### src/rtl/toeplitz_colstream.sv
// Streams the columns of a Toeplitz matrix built from a row seed and a column seed,
// STRIDE bits per step, with valid/ready handshaking and one-shot or continuous mode.
module toeplitz_colstream #(
    parameter  int N      = 256,
    parameter  int L      = 128,
    parameter  int STRIDE = 1,
    localparam int NCOL   = N / STRIDE,
    localparam int IW     = (NCOL > 1) ? $clog2(NCOL) : 1
) (
    input  logic          clk,
    input  logic          reset,
    input  logic          seed_valid,
    output logic          seed_ready,
    input  logic [N-1:0]  seed_row,
    input  logic [L-1:0]  seed_col,
    input  logic          seed_cont,
    input  logic          flush,
    output logic          col_valid,
    input  logic          col_ready,
    output logic [L-1:0]  col,
    output logic [IW-1:0] col_idx,
    output logic          col_last
);

    generate
        if (!(STRIDE >= 1 && STRIDE < L && (N % STRIDE) == 0 && (N / STRIDE) >= 2)) begin : g_bad_params
            $error("toeplitz_colstream: illegal N/L/STRIDE combination");
        end
    endgenerate

    typedef enum logic {IDLE, RUN} state_t;

    localparam logic [IW-1:0] LAST_IDX = IW'(NCOL - 1);
    localparam logic [IW-1:0] PENULT   = IW'(NCOL - 2);

    state_t         state;
    logic [N-1:0]   row_w;
    logic [N-1:0]   row_s;
    logic [L-1:0]   col_s;
    logic           cont_s;
    logic           at_last;

    assign at_last = (col_idx == LAST_IDX);

    // NOTE: all state here is sequential and uses non-blocking assignments so every
    // register samples pre-edge values; blocking here would create order-dependent races.
    always_ff @(posedge clk or posedge reset) begin
        if (reset) begin
            state      <= IDLE;
            seed_ready <= 1'b1;
            col_valid  <= 1'b0;
            col_last   <= 1'b0;
            col        <= '0;
            col_idx    <= '0;
            row_w      <= '0;
            row_s      <= '0;
            col_s      <= '0;
            cont_s     <= 1'b0;
        end else if (flush) begin
            // Abort wins over any transfer or seed offer in the same cycle.
            state      <= IDLE;
            seed_ready <= 1'b1;
            col_valid  <= 1'b0;
            col_last   <= 1'b0;
            col_idx    <= '0;
        end else begin
            case (state)
                IDLE: begin
                    if (seed_valid) begin
                        row_s      <= seed_row;
                        col_s      <= seed_col;
                        cont_s     <= seed_cont;
                        row_w      <= seed_row;
                        col        <= seed_col;
                        col_idx    <= '0;
                        state      <= RUN;
                        seed_ready <= 1'b0;
                        col_valid  <= 1'b1;
                        col_last   <= 1'b0;
                    end
                end
                RUN: begin
                    if (col_ready) begin
                        if (!at_last) begin
                            col      <= {row_w[N-1 -: STRIDE], col[L-1:STRIDE]};
                            row_w    <= row_w << STRIDE;
                            col_idx  <= col_idx + 1'b1;
                            col_last <= (col_idx == PENULT);
                        end else if (cont_s) begin
                            // Wrap straight back to column 0 with no bubble.
                            col      <= col_s;
                            row_w    <= row_s;
                            col_idx  <= '0;
                            col_last <= 1'b0;
                        end else begin
                            state      <= IDLE;
                            seed_ready <= 1'b1;
                            col_valid  <= 1'b0;
                            col_last   <= 1'b0;
                            col_idx    <= '0;
                        end
                    end
                end
                default: begin
                    state      <= IDLE;
                    seed_ready <= 1'b1;
                    col_valid  <= 1'b0;
                    col_last   <= 1'b0;
                    col_idx    <= '0;
                end
            endcase
        end
    end

endmodule

### config.mk
export PLATFORM = ihp-sg13g2
export DESIGN_NAME = toeplitz_colstream
export DESIGN_NICKNAME = d
export VERILOG_FILES = /design/src/rtl/toeplitz_colstream.sv
export SDC_FILE = /design/constraint.sdc
export NUM_CORES = 2
export LEC_CHECK = 0
export BUFFER_PORTS_ARGS = -buffer_cell sg13g2_buf_2
export CAP_MARGIN = 20
export CORE_ASPECT_RATIO = 0.5
export CORE_MARGIN = 24
export CORE_UTILIZATION = 44
export CTS_BUF_LIST = sg13g2_buf_2 sg13g2_buf_4 sg13g2_buf_8
export DETAILED_ROUTE_END_ITERATION = 16
export HOLD_SLACK_MARGIN = 0.05
export PLACE_DENSITY = 0.63
export SLEW_MARGIN = 20
export SYNTH_ARGS = -nofsm -noshare
export SYNTH_HDL_FRONTEND = slang
export SYNTH_SLANG_ARGS = --single-unit
### constraint.sdc
create_clock -name clk -period 19 [get_ports clk]
set_clock_uncertainty 0.1 [all_clocks]
set_input_delay 2.85 -clock clk [delete_from_list [all_inputs] [get_ports clk]]
set_output_delay 2.85 -clock clk [all_outputs]
set_load 0.02 [all_outputs]
==> impl_metrics.yaml <==
run_status:
  status: "finished, violations left"
  violations: "max-fanout violations"
place:
  gp_congestion: 0.484
  place_inst: 4309
  post-place-ws_ps: 13200
  dp_hpwl_mm: 124
  placedInstanceArea_sq_um: 76800
  port_buffers: 528
power:
  peakVddDrop_v: 0.000906
  p_per_area_nw_per_um2: 56.4
  leakage_nw: 5690
timing:
  hold_viol_final: 0
  period_minus_slack_ps: 5370
  relSlewSlack_pct: 78.7
  rsz0062_at_grt: "false"
  setup_viol: 0
  period_share_pct: 28.3
  worst_pin_slew_ps: 534
  setup-tns-final_ps: 0
  clock.fmax_ghz: 0.186
  fanout_violations: 1
  fin_ws_ps: 13630
  slew_viol_final: 0
synthesis:
  yosysWarnings: 1
  syn_area_per_cell_sq_um: 20.8
  yosysSeqAreaShare_pct: 52.5
  synth_seq_cells: 781
  syn_inst: 3509
  ys_types: 25
  syn_nets: 3899
  netlist_area_sq_um: 72800
cts:
  ctsResizeCount: 0
  cts.clk_slew.worst_paths_ps: 30
  clock_path_buffers: 3
  cts_setup_buffers: 0
  cts-root-buf: "buf_8"
  cts_max_level: 4
  hold_buffers: 0
  tritoncts: "built"
  clkLatencyLatePin_ps: 400
  cts.sinks: 781
  cts_inserted_buffers: 115
worst_hold_path:
  min_from: "col_last"
  holdCritPathClass: "reg -> reg"
worst_setup_path:
  worstPathCellList: "buf_2 -> nor3_1 -> buf_1 -> buf_1 -> buf_1 -> buf_1 -> buf_1 -> buf_1 -> buf_1 -> buf_1 -> mux2_1"
  crit_path_start_kind: "input port"
  required_ps: 19180
  critPathMaxStageDelay_ps: 410
  slowest_stage: "nor3_1"
  cpMostUsedCell: "buf_1"
  startpoint: "flush"
  cp.arrival_ps: 5550
  critPathBufInv: 9
  r2r-start: "col_idx[5]"
  cp_top_family: "buffers and inverters"
  worst_setup_path_end_kind: "flop"
  critical_path_class: "in -> reg"
  cp_max_fo: 8
global_route:
  gr-usage-all-layers_pct: 9.35
  antenna_found_initial: 0
  grt_pass1_vias: 31600
  grt_pass1_wl_mm: 235
  grt.overflow.total: 0
  grt_max_degree: 17
cells_and_area:
  layout_commonest_cell: "dfrbpq_1"
  diodes: 0
  final_cells: 4440
  drive_gt1_share_pct: 14.8
  fill_cells: 9042
  final_cell_mix: "dfrbpq_1, mux2_1, buf_1, buf_2, inv_1"
  final_nets: 4816
  syn2layout_area_growth_pct: 9.63
  design_area_sq_um: 79900
floorplanning:
  tapCellCount: 0
  pin_count: 529
  die_x_microns: 623
  core-area_sq_um: 163000
  fp-row-count: 75
  die_area_sq_um: 209000
  die_y_microns: 336
  initial_core_util_pct: 44.7
routing:
  dr.pass1.iters: 5
  routed_wl_mm: 156
  vias: 30400
  vias_per_cell: 6.84
  drtAntennaViolNets: 0
  drc: 0
  dr.first_iter.drc_count: 2114
  routedWlPerCell_microns: 35.2
run:
  maxCapViolations: 0
==> area by class of cell <==
class	count	area [sq um]	area share, %
flip-flops and latches	781	38300	47.9
multi-input cells	1980	27100	33.9
repair buffers	1160	9380	11.7
clock buffers	129	3040	3.81
inverters	388	2110	2.64
clock inverters	2	12.7	0.0159
==> synthesized netlist by cell type (all sizes together) <==
cell,instances,area (sq um)
dfrbpq,781,38300
mux2,770,14000
inv,388,2110
nor2,388,2820
nor4,384,4190
a221oi,383,5560
buf,360,5420
nand2,11,79.8
o21ai,11,99.8
a21o,5,63.5
nand3,5,45.4
nor3,5,45.4
a21oi,4,36.3
nand4,4,43.5
and4,2,29.0
nand2b,2,18.1
nor2b,2,18.1
or2,2,18.1
and2,1,9.07
or4,1,14.5
==> final timing paths <==
path                            cells past startpoint  slack [ps]         end
worst max-delay path                               11       13630   col_s[13]
worst min-delay path                                2         190    col_last
worst max register to register                     16       15510     col[33]
worst min register to register                      2         190    col_last
max in group asynchronous                          10       14100  row_w[165]
min in group asynchronous                           2        2690  row_w[117]
==> cells by family after synthesis <==
kind of cell    synth area share (%)
simple gates                    10.1
buf+inv                         10.3
compound gates                  7.91
flops                           52.5
mux                             19.2
==> worst reg2reg max path, delay by kind of cell, from the launching register on <==
kind / cells / stage delay (ps)
buf+inv: 12 / 2590
flops: 1 / 230
mux: 1 / 130
simple gates: 2 / 190
compound gates: 1 / 130
==> metal layers <==
layer | wire (microns) | part of all wire, % | global-route usage [%] | vias to the layer above
Metal5 | 21 | 0.013 | 0 | -
Metal4 | 6260 | 4.0 | 0.415 | 7
Metal3 | 58700 | 38 | 12.9 | 738
Metal2 | 91400 | 58 | 25.5 | 14300
Metal1 | - | - | - | 15300
==> power by group <==
part	switching, mW	internal (mW)
sequential	0.172	2.74
combinational	0.299	0.364
clock	0.423	0.498
==> stage by stage <==
step / power (mW) / hold WS, ps / util, %
6_report: 4.51 / 192 / 49.0
3_5_place_dp: 3.60 / 193 / 47.1
4_1_cts: 4.52 / 198 / 49.0
5_1_grt: 4.68 / 225 / 49.0
3_3_place_gp: 3.59 / 177 / 47.1
2_1_floorplan: 3.50 / 191 / -
==> sequential cells by signal, indices dropped and copies added (netlist names) <==
register / cells
col_idx: 8
col: 128
state: 1
cont_s: 1
col_valid: 1
col_last: 1
seed_ready: 1
row_s: 256
col_s: 128
row_w: 256
No activity file was read; power rests on OpenSTA's default activity.
